<file path="src/rtl/sram_arbiter2_if.sv">
// Bundle of the two master req/done handshakes and the single-port SRAM bus.
// The arbiter takes the slave modport; the requesters and memory model take master.
interface sram_arbiter2_if #(
  parameter int AW = 8,
  parameter int DW = 8
) ();
  logic          m0_req;
  logic          m0_write;
  logic [AW-1:0] m0_addr;
  logic [DW-1:0] m0_wdata;
  logic          m0_gnt;
  logic          m0_done;
  logic [DW-1:0] m0_rdata;

  logic          m1_req;
  logic          m1_write;
  logic [AW-1:0] m1_addr;
  logic [DW-1:0] m1_wdata;
  logic          m1_gnt;
  logic          m1_done;
  logic [DW-1:0] m1_rdata;

  logic [AW-1:0] saddr;
  logic [DW-1:0] sdatain;
  logic          swrite;
  logic [DW-1:0] srdataout;

  modport slave (
    input  m0_req, m0_write, m0_addr, m0_wdata,
    output m0_gnt, m0_done, m0_rdata,
    input  m1_req, m1_write, m1_addr, m1_wdata,
    output m1_gnt, m1_done, m1_rdata,
    output saddr, sdatain, swrite,
    input  srdataout
  );

  modport master (
    output m0_req, m0_write, m0_addr, m0_wdata,
    input  m0_gnt, m0_done, m0_rdata,
    output m1_req, m1_write, m1_addr, m1_wdata,
    input  m1_gnt, m1_done, m1_rdata,
    input  saddr, sdatain, swrite,
    output srdataout
  );
endinterface

</file>
<file path="src/rtl/sram_arbiter2.sv">
// Two-master round-robin arbiter/sequencer for a single-port SRAM with a
// fixed read latency; one transaction at a time, IDLE cycle between them.
module sram_arbiter2 #(
  parameter int AW     = 8,
  parameter int DW     = 8,
  parameter int RD_LAT = 1
) (
  input logic         clk,
  input logic         rst,
  sram_arbiter2_if.slave bus
);

  typedef enum logic [1:0] {IDLE, ACCESS, WAIT, DONE} state_t;

  localparam logic [2:0] WAIT_LOAD = (RD_LAT > 0) ? 3'(RD_LAT - 1) : 3'd0;

  state_t        state;
  logic          owner;
  logic          ptr;
  logic          cmd_write;
  logic [2:0]    cnt;
  logic          gnt0, gnt1;
  logic          done0, done1;
  logic          swrite_r;
  logic [AW-1:0] saddr_r;
  logic [DW-1:0] sdatain_r;
  logic [DW-1:0] rdata0, rdata1;

  logic          pick;
  logic          pick_write;
  logic [AW-1:0] pick_addr;
  logic [DW-1:0] pick_wdata;

  // ptr holds the last master served; on a tie the other one wins.
  always_comb begin
    pick = 1'b0;
    if (bus.m0_req && bus.m1_req) begin
      pick = ~ptr;
    end else begin
      pick = bus.m1_req;
    end
    pick_write = pick ? bus.m1_write : bus.m0_write;
    pick_addr  = pick ? bus.m1_addr  : bus.m0_addr;
    pick_wdata = pick ? bus.m1_wdata : bus.m0_wdata;
  end

  // saddr_r/sdatain_r double as the latched command, so later master changes are ignored.
  always_ff @(posedge clk or posedge rst) begin
    if (rst) begin
      state     <= IDLE;
      owner     <= 1'b0;
      ptr       <= 1'b1;
      cmd_write <= 1'b0;
      cnt       <= 3'd0;
      gnt0      <= 1'b0;
      gnt1      <= 1'b0;
      done0     <= 1'b0;
      done1     <= 1'b0;
      swrite_r  <= 1'b0;
      saddr_r   <= '0;
      sdatain_r <= '0;
      rdata0    <= '0;
      rdata1    <= '0;
    end else begin
      case (state)
        IDLE: begin
          if (bus.m0_req || bus.m1_req) begin
            owner     <= pick;
            cmd_write <= pick_write;
            saddr_r   <= pick_addr;
            sdatain_r <= pick_wdata;
            swrite_r  <= pick_write;
            gnt0      <= ~pick;
            gnt1      <= pick;
            state     <= ACCESS;
          end
        end
        ACCESS: begin
          swrite_r <= 1'b0;
          if (cmd_write) begin
            done0 <= ~owner;
            done1 <= owner;
            state <= DONE;
          end else if (RD_LAT == 0) begin
            if (owner) rdata1 <= bus.srdataout;
            else       rdata0 <= bus.srdataout;
            done0 <= ~owner;
            done1 <= owner;
            state <= DONE;
          end else begin
            cnt   <= WAIT_LOAD;
            state <= WAIT;
          end
        end
        WAIT: begin
          if (cnt == 3'd0) begin
            if (owner) rdata1 <= bus.srdataout;
            else       rdata0 <= bus.srdataout;
            done0 <= ~owner;
            done1 <= owner;
            state <= DONE;
          end else begin
            cnt <= cnt - 3'd1;
          end
        end
        DONE: begin
          done0 <= 1'b0;
          done1 <= 1'b0;
          gnt0  <= 1'b0;
          gnt1  <= 1'b0;
          ptr   <= owner;
          state <= IDLE;
        end
        default: state <= IDLE;
      endcase
    end
  end

  assign bus.m0_gnt   = gnt0;
  assign bus.m1_gnt   = gnt1;
  assign bus.m0_done  = done0;
  assign bus.m1_done  = done1;
  assign bus.m0_rdata = rdata0;
  assign bus.m1_rdata = rdata1;
  assign bus.saddr    = saddr_r;
  assign bus.sdatain  = sdatain_r;
  assign bus.swrite   = swrite_r;

endmodule

</file>
<file path="src/flat_wrapper.sv">
// flat-port wrapper written by rule: the top's interface ports become plain ports
module sram_arbiter2_flat 
#(
  parameter int AW     = 8,
  parameter int DW     = 8,
  parameter int RD_LAT = 1
)
  (clk, rst, bus_m0_req, bus_m0_write, bus_m0_addr, bus_m0_wdata, bus_m0_gnt, bus_m0_done, bus_m0_rdata, bus_m1_req, bus_m1_write, bus_m1_addr, bus_m1_wdata, bus_m1_gnt, bus_m1_done, bus_m1_rdata, bus_saddr, bus_sdatain, bus_swrite, bus_srdataout);
  sram_arbiter2_if #(.AW(AW), .DW(DW)) bus_i ();
  input logic clk;
  input logic rst;
  input wire logic [$bits(bus_i.m0_req)-1:0] bus_m0_req;
  input wire logic [$bits(bus_i.m0_write)-1:0] bus_m0_write;
  input wire logic [$bits(bus_i.m0_addr)-1:0] bus_m0_addr;
  input wire logic [$bits(bus_i.m0_wdata)-1:0] bus_m0_wdata;
  output wire logic [$bits(bus_i.m0_gnt)-1:0] bus_m0_gnt;
  output wire logic [$bits(bus_i.m0_done)-1:0] bus_m0_done;
  output wire logic [$bits(bus_i.m0_rdata)-1:0] bus_m0_rdata;
  input wire logic [$bits(bus_i.m1_req)-1:0] bus_m1_req;
  input wire logic [$bits(bus_i.m1_write)-1:0] bus_m1_write;
  input wire logic [$bits(bus_i.m1_addr)-1:0] bus_m1_addr;
  input wire logic [$bits(bus_i.m1_wdata)-1:0] bus_m1_wdata;
  output wire logic [$bits(bus_i.m1_gnt)-1:0] bus_m1_gnt;
  output wire logic [$bits(bus_i.m1_done)-1:0] bus_m1_done;
  output wire logic [$bits(bus_i.m1_rdata)-1:0] bus_m1_rdata;
  output wire logic [$bits(bus_i.saddr)-1:0] bus_saddr;
  output wire logic [$bits(bus_i.sdatain)-1:0] bus_sdatain;
  output wire logic [$bits(bus_i.swrite)-1:0] bus_swrite;
  input wire logic [$bits(bus_i.srdataout)-1:0] bus_srdataout;
  assign bus_i.m0_req = bus_m0_req;
  assign bus_i.m0_write = bus_m0_write;
  assign bus_i.m0_addr = bus_m0_addr;
  assign bus_i.m0_wdata = bus_m0_wdata;
  assign bus_m0_gnt = bus_i.m0_gnt;
  assign bus_m0_done = bus_i.m0_done;
  assign bus_m0_rdata = bus_i.m0_rdata;
  assign bus_i.m1_req = bus_m1_req;
  assign bus_i.m1_write = bus_m1_write;
  assign bus_i.m1_addr = bus_m1_addr;
  assign bus_i.m1_wdata = bus_m1_wdata;
  assign bus_m1_gnt = bus_i.m1_gnt;
  assign bus_m1_done = bus_i.m1_done;
  assign bus_m1_rdata = bus_i.m1_rdata;
  assign bus_saddr = bus_i.saddr;
  assign bus_sdatain = bus_i.sdatain;
  assign bus_swrite = bus_i.swrite;
  assign bus_i.srdataout = bus_srdataout;
  sram_arbiter2 #(.AW(AW), .DW(DW), .RD_LAT(RD_LAT)) u_core (.clk(clk), .rst(rst), .bus(bus_i));
endmodule
</file>
<file path="config.mk">
export PLATFORM = ihp-sg13g2
export DESIGN_NAME = sram_arbiter2_flat
export DESIGN_NICKNAME = d
export VERILOG_FILES = /design/src/rtl/sram_arbiter2_if.sv /design/src/rtl/sram_arbiter2.sv /design/src/flat_wrapper.sv
export SDC_FILE = /design/constraint.sdc
export NUM_CORES = 1
export LEC_CHECK = 0
export BUFFER_PORTS_ARGS = -buffer_cell sg13g2_buf_2
export CORE_MARGIN = 20
export CORE_UTILIZATION = 40
export CTS_CLUSTER_SIZE = 6
export DETAILED_ROUTE_END_ITERATION = 6
export HOLD_SLACK_MARGIN = 0.08
export PLACE_DENSITY_LB_ADDON = 0.12
export SKIP_CTS_REPAIR_TIMING = 1
export SLEW_MARGIN = 10
export SYNTH_ARGS = -nofsm -noshare
export SYNTH_HDL_FRONTEND = slang
export SYNTH_SLANG_ARGS = --single-unit
</file>
<file path="constraint.sdc">
create_clock -name clk -period 1.05 [get_ports clk]
set_input_delay 0.0525 -clock clk [delete_from_list [all_inputs] [get_ports clk]]
set_output_delay 0.0525 -clock clk [all_outputs]
set_load 0.01 [all_outputs]
</file>
; Word level (Yosys, flattened, before mapping)
; Index checks and enable logic that the tools add are counted.
[word_totals]
ff_bits = 45
wordCells = 65
out_inout_bits = 37
[classes]
bitwise = 3
reduce_logical = 16
mux = 23
n_addsub = 1
n_eq_ne = 8
[op_table]
columns = operator, n
row1 = $mux 8, 2
row2 = $reduce_and 3->1, 4
row3 = $mux 1, 10
row4 = $pmux 2 s4, 1
row5 = $reduce_and 2->1, 4
row6 = $mux 3, 2
row7 = $ne 2x1->1 const B, 3
row8 = $pmux 1 s2, 3
row9 = $pmux 1 s3, 2
row10 = $pmux 3 s2, 1
row11 = $reduce_bool 2->1, 3
row12 = $eq 2x2->1 const B, 2
row13 = $mux 2, 2
row14 = $ne 2x2->1 const B, 2
row15 = $logic_not 3->1, 1
row16 = $not 1->1, 3
row17 = $reduce_bool 3->1, 1
row18 = $sub 3x1->3 const B, 1
row19 = $eq 2x1->1 const B, 1
row20 = $logic_not 2->1, 1
row21 = $logic_and 1x1->1, 1
row22 = $logic_or 1x1->1, 1

; Longest topological paths before layout
; Gate-level depths: netlist (run 1).
[logic_depth]
ltp_word = 5
ltp_mapped = 6
depth_no_buf = 3

; Worst setup path after synthesis (run 1)
; Ideal clock, no wire load.
[synth_path]
path_type = reg-to-reg
startpoint = register u_core.state[1]
endpoint = register u_core.rdata0[0] (netlist: u_core.bus.m0_rdata[0])
setup_time_ps = 122
t_arrival_ps = 747
slack_ps = 181
stages_incl_launch_ff = 5
required_ps = 928
cell_sequence = dfrbpq_1 > nor2b_2 > and3_1 > buf_4 > mux2_1
[synth_between]
elab_chain_len = 2
[synth_lines]
columns = element, line_no
row1 = "start, declared", sram_arbiter2.sv:17  ; state_t state;
row2 = "start signal, assigned", sram_arbiter2.sv:50  ; state <= IDLE;
row3 = "start signal, assigned", sram_arbiter2.sv:75  ; state <= ACCESS;
row4 = "start signal, assigned", sram_arbiter2.sv:83  ; state <= DONE;
row5 = $eq 2x2->1, sram_arbiter2.sv:65  ; case (state)
row6 = $reduce_and 3->1 (no line), n/a
row7 = "end signal, assigned", sram_arbiter2.sv:86  ; else rdata0 <= bus.srdataout;
row8 = "end signal, assigned", sram_arbiter2.sv:98  ; else rdata0 <= bus.srdataout;
row9 = "end, declared", sram_arbiter2.sv:27  ; logic [DW-1:0] rdata0, rdata1;
; Every way passes these cells.
; A chain may end at the register's enable or synchronous reset.

; Final worst setup path (run 1)
[layout_path]
startpoint = register u_core.state[0]
endpoint = register u_core.sdatain_r[0] (netlist: u_core.bus.sdatain[0])
[layout_between]
elab_chain_len = 2
[layout_lines]
columns = element, line_no
row1 = $logic_not 2->1, sram_arbiter2.sv:65
row2 = $reduce_and 2->1 (no line), n/a
row3 = "end signal, assigned", sram_arbiter2.sv:71  ; sdatain_r <= pick_wdata;
row4 = "end, declared", sram_arbiter2.sv:26  ; logic [DW-1:0] sdatain_r;
; Every way passes these cells.

==> results of run 1 <==
cell usage in the layout (no fill, tap or decap):
cell type	count
buf_2	93
dfrbpq_1	45
dlygate4sd3_1	43
nand4_1	35
o21ai_1	27
buf_1	27
nand3_1	22
mux2_1	16
inv_1	12
buf_4	9
nor2_1	6
nand2_1	3
or2_1	3
a221oi_1	3
nand2b_1	2
nor3_1	2
nor2b_1	2
or3_1	2
buf_8	2
nor2_2	1
nor2b_2	1
and4_1	1
nand3b_1	1
and3_2	1
a21oi_1	1
and3_1	1
a21o_1	1
xor2_1	1
and2_1	1
sequential cells by signal (all words and copies together) (netlist names):
| name | cells |
|---|---|
| u_core.bus.m1_rdata | 8 |
| u_core.bus.m0_gnt | 1 |
| u_core.state | 2 |
| u_core.bus.m1_gnt | 1 |
| u_core.bus.m1_done | 1 |
| u_core.bus.saddr | 8 |
| u_core.bus.m0_rdata | 8 |
| u_core.bus.sdatain | 8 |
| u_core.cmd_write | 1 |
| u_core.cnt | 3 |
| u_core.owner | 1 |
| u_core.bus.swrite | 1 |
| u_core.ptr | 1 |
| u_core.bus.m0_done | 1 |
cell families after synthesis:
logic type / synth area share, %
AO/OA/AOI/OAI: 7.90
XOR/XNOR: 0.370
buffers and inverters: 6.88
flip-flops: 56.1
multiplexers: 7.39
AND/OR/NAND/NOR: 21.3
per-layer routing:
layer   GRT usage (%)  vias to the layer above  wire, µm
Metal3           9.80                       73      4200
Metal4          0.168                        2       576
Metal1              -                     1115         -
Metal2           15.9                     1027      5180
Metal5              0                        -         3
synth_stat cells, types with 3 or more instances:
library cell,count,share of area (%)
dfrbpq_1,45,56
inv_1,9,1.2
nand2_1,3,0.55
a221oi_1,3,1.1
or2_1,3,0.69
mux2_1,16,7.4
buf_2,3,0.69
buf_1,11,2.0
nand4_1,35,9.7
buf_8,3,1.8
buf_4,3,1.1
nand3_1,22,5.1
nor2_1,6,1.1
o21ai_1,27,6.2
cell type report:
cell class,count,area share (%)
clock buffer,9,2.32
clock inverter,3,0.289
inverter,9,0.868
multi-input combinational,133,25.8
sequential,45,39.1
timing repair buffer,165,31.7
worst max path at each step:
| stage | startpoint | end | slack (ns) | cells past startpoint |
|---|---|---|---|---|
| final | u_core.state[0] | u_core.bus.sdatain[0] | 0.07 | 4 |
| after global routing | u_core.state[1] | u_core.bus.m1_rdata[2] | -0.002 | 4 |
| after CTS | u_core.state[1] | u_core.bus.m0_rdata[2] | 0.03 | 3 |
| after detailed placement | u_core.state[1] | u_core.bus.m0_rdata[6] | 0.05 | 3 |
| after global placement | u_core.state[1] | u_core.bus.m0_rdata[3] | 0.09 | 3 |
| after floorplan | rst | u_core.bus.m0_done | 0.004 | 1 |
where the power goes:
part           switching, µW  internal [µW]
Clock                    384            324
Sequential               305           3390
Combinational           1150           1190
worst register-to-register path: stages, from the launching register on:
cell,delay (ns)
dfrbpq_1,0.24
or2_1,0.21
buf_2,0.16
o21ai_1,0.14
nand3_1,0.10
through the flow:
stage	area, µm²	hold WS [ns]	power [µW]
5_1_grt	5640	0.144	7100
3_3_place_gp	4760	0.246	5900
6_report	5640	0.144	6740
2_1_floorplan	3930	0.182	5080
3_5_place_dp	4760	0.244	5920
4_1_cts	4910	0.000652	6620
==> summary.txt, run 1 <==
Status: completed
Slew @ Worst Pin: 0.362 ns
Drt drc: 0
IO buf count: 82
Skew final: 0.00759 ns
Power Dens Cells: 1190 nW/µm²
Die width: 139 µm
Clock sinks: 45
Routed WL: 9.96 mm
WL per Instance: 27.4 µm
Leakage: 0.275 µW
Max clock buf depth: 2
Total global-route track usage: 6.27%
Fillcell total: 480
Arr. time, crit path: 1.07 ns
Vias: 2,217
Die Area: 19,300 µm²
Worst VDD drop: 8.38 mV
Max-fanout violation count: 0
Element type at the critical path start: register
Placer's final routability congestion estimate: 0.543
Setup CP Type: register to register
CTS tree: done
Worst Path Max Fanout: 8
Slew margin rel.: 85.6%
CP top delay family: simple AND/OR/NAND/NOR gates
DR iter-0 viols: 212
Pre-CTS setup slack: 0.0480 ns
TritonCTS Buffers: 9
Synth Flop Type: dfrbpq_1
Synth cell types: 27
TritonRoute pass-1 iters: 4
Via/cell ratio: 6.09
Finished Core Util: 60.4%
Syn_nets: 253
Final cell count without fillers: 364
Diodes inserted: 0
GR Overflow Total: 0
Starting Density: 42.0%
First-pass GRT wire length: 13.5 mm
Ys Warns: 1
Die H: 139 µm
Register Area: 2200 µm²
Largest net degree at the start of global routing: 9
Cell area after synthesis: 3930 µm²
Vias in the first global route: 2,014
Routed Antenna Nets: 0
DP HPWL: 7.23 mm
Ports: 83
Startpoint of the worst-slack reg-to-reg timing path: u_core.state[0]
Sum Neg Setup Slack: 0 ns
Fmax: 1020 MHz
Nets: 409
Syn Inst Count: 207
Slowest stage cell on the critical path: dfrbpq_1
Final Hold Viols: 0
Initial antenna violation count: 0
Hold crit path type: primary input to asynchronous set/reset pin
Row count: 25
Multi-input logic area: 1450 µm²
FF-to-FF path depth: 4
Worst skew pair latency: 0.23 ns
Placed insts: 305
CP cell instances: or2_1 -> buf_2 -> o21ai_1 -> nand3_1
# Max-Cap Violations: 0
H-tree depth: 3
Required @ worst endpoint: 1.14 ns
# setup viols final: 0
# Taps: 0
Period minus WS final: 0.979 ns
WP buf/inv: 1
Post-Syn Area per Cell: 19.0 µm²
Seq/Total Area, Yosys: 56.1%
Reg2Reg Setup Slack: 0.07 ns
FF-to-FF End: u_core.bus.sdatain[0]
Core area: 9340 µm²
Fin. max-slew vios: 0
Critical Path End Type: register
Area Overhead vs Synth: 43.6%
Delay of the slowest critical-path stage: 0.24 ns
Period utilization: 93.2%
Setup ws final: 0.0710 ns
Clock Pin Slew Worst Setup and Hold Paths: 0.05 ns
FF+latch count, synth: 45
Fraction of layout cells with a size suffix above 1: 29.4%
Root Buffer: buf_4
(Power assumes the default switching activity.)
==> inputs of run 2 (changes only) <==
--- a/config.mk
+++ b/config.mk
@@ -8,6 +8,7 @@
 export BUFFER_PORTS_ARGS = -buffer_cell sg13g2_buf_2
 export CORE_MARGIN = 20
 export CORE_UTILIZATION = 40
+export CTS_BUF_LIST = sg13g2_buf_8
 export CTS_CLUSTER_SIZE = 6
 export DETAILED_ROUTE_END_ITERATION = 6
 export HOLD_SLACK_MARGIN = 0.08
==> run 2 against run 1 <==
Compared with the run above: non-clock buffer count shrank 30; wire length down 7.9%; global-route usage increased by 0.099 points; critical path type unchanged; sequential share of layout area grew 3.0 points; highest routed layer is now Metal4; first-iteration DRC count down 17%; clock-buffer cell count stayed put; sequential power about the same; via count fell by 7.6%; core utilization decreased by 4.4 points.
==> summary.txt, run 2 (synthesis results as in run 1) <==
Diodes inserted: 0
# setup viols final: 0
Fmax: 1040 MHz
Placer's final routability congestion estimate: 0.543
Gate power share: 31.9%
First-pass GRT wire length: 13.6 mm
Die width: 139 µm
Internal Power: 5170 µW
Layer with the highest usage: Metal2
Register Area: 2200 µm²
Setup CP Type: register to register
Vias: 2,049
Max-fanout violation count: 0
Hold crit path type: primary input to register
Row count: 25
Drt drc: 0
Element type at the critical path start: register
Routed Antenna Nets: 0
Skew final: 0.00272 ns
Metal2 Resource Use GR: 16.2%
IO buf count: 82
Starting Density: 42.0%
P_sw: 1850 µW
H-tree depth: 3
Clock sinks: 45
Clk pwr share: 15.3%
Worst Path Max Fanout: 7
Worst Hold Depth: 3
# Max-Cap Violations: 0
Status: completed
Worst skew pair latency: 0.17 ns
Critical Path End Type: register
Sum Neg Setup Slack: 0 ns
Multi-input logic area: 1450 µm²
Fin. max-slew vios: 0
Core area: 9340 µm²
Commonest non-fill, non-tap cell in the layout: buf_2
WL per Instance: 27.5 µm
Final Hold Viols: 0
TritonRoute pass-1 iters: 4
Leakage: 0.289 µW
Slew margin rel.: 85.9%
Ports: 83
Total global-route track usage: 6.37%
FF-to-FF path depth: 4
Routed WL: 9.17 mm
Period minus WS final: 0.965 ns
Power Dens Cells: 1340 nW/µm²
Period utilization: 91.9%
Placed insts: 305
Required @ worst endpoint: 1.11 ns
Worst VDD drop: 6.93 mV
Unrepaired setup endpoints after global routing: false
Metal4 GRT Util: 0.313%
Root Buffer: buf_8
DR iter-0 viols: 176
Finished Core Util: 56.0%
Flop pwr share: 52.8%
GR Overflow Total: 0
Fillcell total: 524
Fraction of layout cells with a size suffix above 1: 32.0%
TritonCTS Buffers: 9
Arr. time, crit path: 1.02 ns
Slew @ Worst Pin: 0.354 ns
Final cell count without fillers: 334
Max clock buf depth: 2
Largest net degree at the start of global routing: 9
CTS tree: done
Die H: 139 µm
Initial antenna violation count: 0
GR Layer Usage Metal3: 9.81%
Clock Pin Slew Worst Setup and Hold Paths: 0.03 ns
DP Area: 4760 µm²
Commonest cells after routing, fill and taps aside: buf_2, dfrbpq_1, nand4_1, o21ai_1, buf_1
Nets: 379
Via/cell ratio: 6.13
Switch share: 26.3%
Vias in the first global route: 2,023
Final Cell Area: 5230 µm²
Area Overhead vs Synth: 33.3%
DP HPWL: 7.23 mm
# Taps: 0
Die Area: 19,300 µm²
run 2: cell count changes in the layout (fill, tap and decap cells not counted):
| cell | delta |
|---|---|
| buf_8 | +9 |
| buf_4 | -9 |
| dlygate4sd3_1 | -30 |
run 2: layout make-up:
type / count / area share (%)
repair buffers: 135 / 24.8
clock buffers: 9 / 4.06
flip-flops and latches: 45 / 42.1
multi-input cells: 133 / 27.8
clock inverters: 3 / 0.312
inverters: 9 / 0.936
run 2: power by group through the flow:
stage / Clock [µW] / Combinational (µW) / Sequential, µW
after global routing: 1160 / 2470 / 3780
final: 1080 / 2240 / 3700
after floorplan: 0 / 1300 / 3780
after detailed placement: 0 / 2180 / 3740
after global placement: 0 / 2170 / 3720
after CTS: 1090 / 2190 / 3720
run 2: worst paths after layout:
kind                                         from                     end  slack [ns]
worst max-delay path              u_core.state[1]  u_core.bus.m1_rdata[0]        0.09
worst min-delay path               bus_m1_addr[1]     u_core.bus.saddr[1]        0.08
worst max register to register    u_core.state[1]  u_core.bus.m1_rdata[0]        0.09
worst min register to register  u_core.bus.m0_gnt       u_core.bus.m0_gnt        0.31
max in group asynchronous                     rst       u_core.bus.m0_gnt        0.57
min in group asynchronous                     rst  u_core.bus.m0_rdata[2]        0.19
run 2: stage by stage:
step | setup WS, ns | power [µW] | hold slack (ns)
finish | 0.0854 | 7020 | 0.0813
global route | 0.00464 | 7400 | 0.0802
CTS | 0.0396 | 7000 | 0.0541
detailed placement | 0.0480 | 5920 | 0.244
global placement | 0.0911 | 5900 | 0.246
floorplan | 0.00412 | 5080 | 0.182
run 2: critical path, cell delays in order, from the launching register on:
cell	delay (ns)
dfrbpq_1	0.22
nor2b_2	0.19
nand4_1	0.14
buf_2	0.15
mux2_1	0.15
run 2: routing by layer:
layer,vias to the layer above,routed length [µm]
Metal5,-,0
Metal1,1057,-
Metal3,55,4050
Metal4,0,317
Metal2,937,4800
==> inputs of run 3 (changes only) <==
--- a/config.mk
+++ b/config.mk
@@ -12,7 +12,7 @@
 export CTS_CLUSTER_SIZE = 6
 export DETAILED_ROUTE_END_ITERATION = 6
 export HOLD_SLACK_MARGIN = 0.08
-export PLACE_DENSITY_LB_ADDON = 0.12
+export PLACE_DENSITY = 0.69
 export SKIP_CTS_REPAIR_TIMING = 1
 export SLEW_MARGIN = 10
 export SYNTH_ARGS = -nofsm -noshare
==> run 3 against run 2 <==
Compared with the run above: critical path depth shrank 1; combinational power is essentially flat; wire length shrank 1.4%; clock power is essentially flat; core utilization shrank 1.4 points; first-iteration DRC count shrank 44%; via count shrank 3.2%; sequential power is essentially flat; die area is the same; largest cell class unchanged; largest power group unchanged.
==> summary.txt, run 3 (synthesis results as in run 1) <==
Status: completed
Multi-input logic area: 1450 µm²
Register Area: 2200 µm²
H-tree depth: 3
Diodes inserted: 0
Worst Path Max Fanout: 7
IO buf count: 82
Routed wl Metal4: 179 µm
Max clock buf depth: 2
Unrepaired setup endpoints after global routing: false
Commonest cells after routing, fill and taps aside: buf_2, dfrbpq_1, nand4_1, o21ai_1, buf_1
WL Metal2: 5.26 mm
Worst VDD drop: 18.8 mV
TritonRoute pass-1 iters: 4
Clock Pin Slew Worst Setup and Hold Paths: 0.03 ns
Ports: 83
Clock sinks: 45
Period minus WS final: 0.965 ns
# setup viols final: 0
CTS tree: done
DR iter-0 viols: 98
WP buf/inv: 0
DP HPWL: 7.27 mm
Slew margin rel.: 91.2%
Vias: 1,984
Starting Density: 42.0%
Largest net degree at the start of global routing: 9
Setup CP Type: register to register
TritonCTS Buffers: 9
Drt drc: 0
Vias in the first global route: 2,103
Fin. max-slew vios: 0
Fillcell total: 525
Delay of the slowest critical-path stage: 0.26 ns
Initial antenna violation count: 0
WL per Instance: 27.9 µm
Period utilization: 92.0%
Routed Antenna Nets: 0
Slew @ Worst Pin: 0.221 ns
Max-fanout violation count: 0
Core area: 9340 µm²
Placer's final routability congestion estimate: 0.543
Element type at the critical path start: register
Fmax: 1040 MHz
# Max-Cap Violations: 0
Area Overhead vs Synth: 29.9%
Commonest non-fill, non-tap cell in the layout: buf_2
Die Area: 19,300 µm²
Via/cell ratio: 6.12
Row count: 25
# Taps: 0
Leakage: 0.297 µW
Slowest stage cell on the critical path: and3_1
CP top delay family: simple AND/OR/NAND/NOR gates
Total global-route track usage: 6.44%
Metal3 WL: 3.61 mm
GR Overflow Total: 0
Sum Neg Setup Slack: 0 ns
Routed WL: 9.05 mm
Arr. time, crit path: 1.02 ns
Root Buffer: buf_8
Nets: 369
Die width: 139 µm
Final Hold Viols: 0
Finished Core Util: 54.6%
Skew final: 0.00468 ns
Hold crit path type: primary input to register
Critical Path End Type: register
First-pass GRT wire length: 13.8 mm
Power Dens Cells: 1370 nW/µm²
Worst skew pair latency: 0.17 ns
Required @ worst endpoint: 1.10 ns
Fraction of layout cells with a size suffix above 1: 32.4%
Die H: 139 µm
DR top layer: Metal4
Hold_ws: 0.0818 ns
CP cell instances: nor2b_2 -> and3_1 -> mux2_1
==> run 3: cell count changes in the layout (fill, tap and decap cells not counted) <==
cell / change
and3_1: +1
and3_2: -1
buf_1: -2
buf_2: -4
buf_4: +4
buf_8: -1
dlygate4sd3_1: -7
==> run 3: final timing paths <==
| path | from | to | slack (ns) | cells after the start |
|---|---|---|---|---|
| worst min-delay path | bus_srdataout[4] | u_core.bus.m0_rdata[4] | 0.08 | 2 |
| max in group asynchronous | rst | u_core.bus.saddr[1] | 0.50 | 4 |
| worst max register to register | u_core.state[1] | u_core.bus.m0_rdata[3] | 0.08 | 3 |
| worst max-delay path | u_core.state[1] | u_core.bus.m0_rdata[3] | 0.08 | 3 |
| worst min register to register | u_core.ptr | u_core.ptr | 0.30 | 2 |
| min in group asynchronous | rst | u_core.bus.m0_rdata[3] | 0.26 | 2 |
==> run 3: per-layer routing <==
| metal | track usage [%] | up-vias |
|---|---|---|
| Metal1 | - | 1035 |
| Metal2 | 17.9 | 918 |
| Metal3 | 9.01 | 31 |
| Metal4 | 0 | 0 |
| Metal5 | 0 | - |
==> run 3: metrics by stage <==
step | setup WS [ns] | instance area [µm²] | std cells | power, µW
after floorplan | 0.00412 | 3930 | 207 | 5080
after global placement | 0.101 | 4770 | 306 | 5880
after detailed placement | 0.0707 | 4770 | 306 | 5940
after CTS | 0.0540 | 5000 | 318 | 7010
after global routing | 0.0132 | 5100 | 324 | 7370
final | 0.0845 | 5100 | 324 | 7000
==> run 3: layout make-up <==
cell class,instances,area share (%)
clock buffer,9,4.16
inverter,9,0.960
sequential,45,43.2
multi-input combinational,133,28.5
timing repair buffer,125,22.9
clock inverter,3,0.320
==> run 3: report_power, final <==
part	internal [µW]	switching [µW]
Combinational	1110	1120
Sequential	3400	293
Clock	638	427
Total	5160	1840
==> run 3: worst register-to-register path: stages, from the launching register on <==
cell and delay [ns]:
dfrbpq_1 0.21, nor2b_2 0.16, and3_1 0.26, mux2_1 0.20
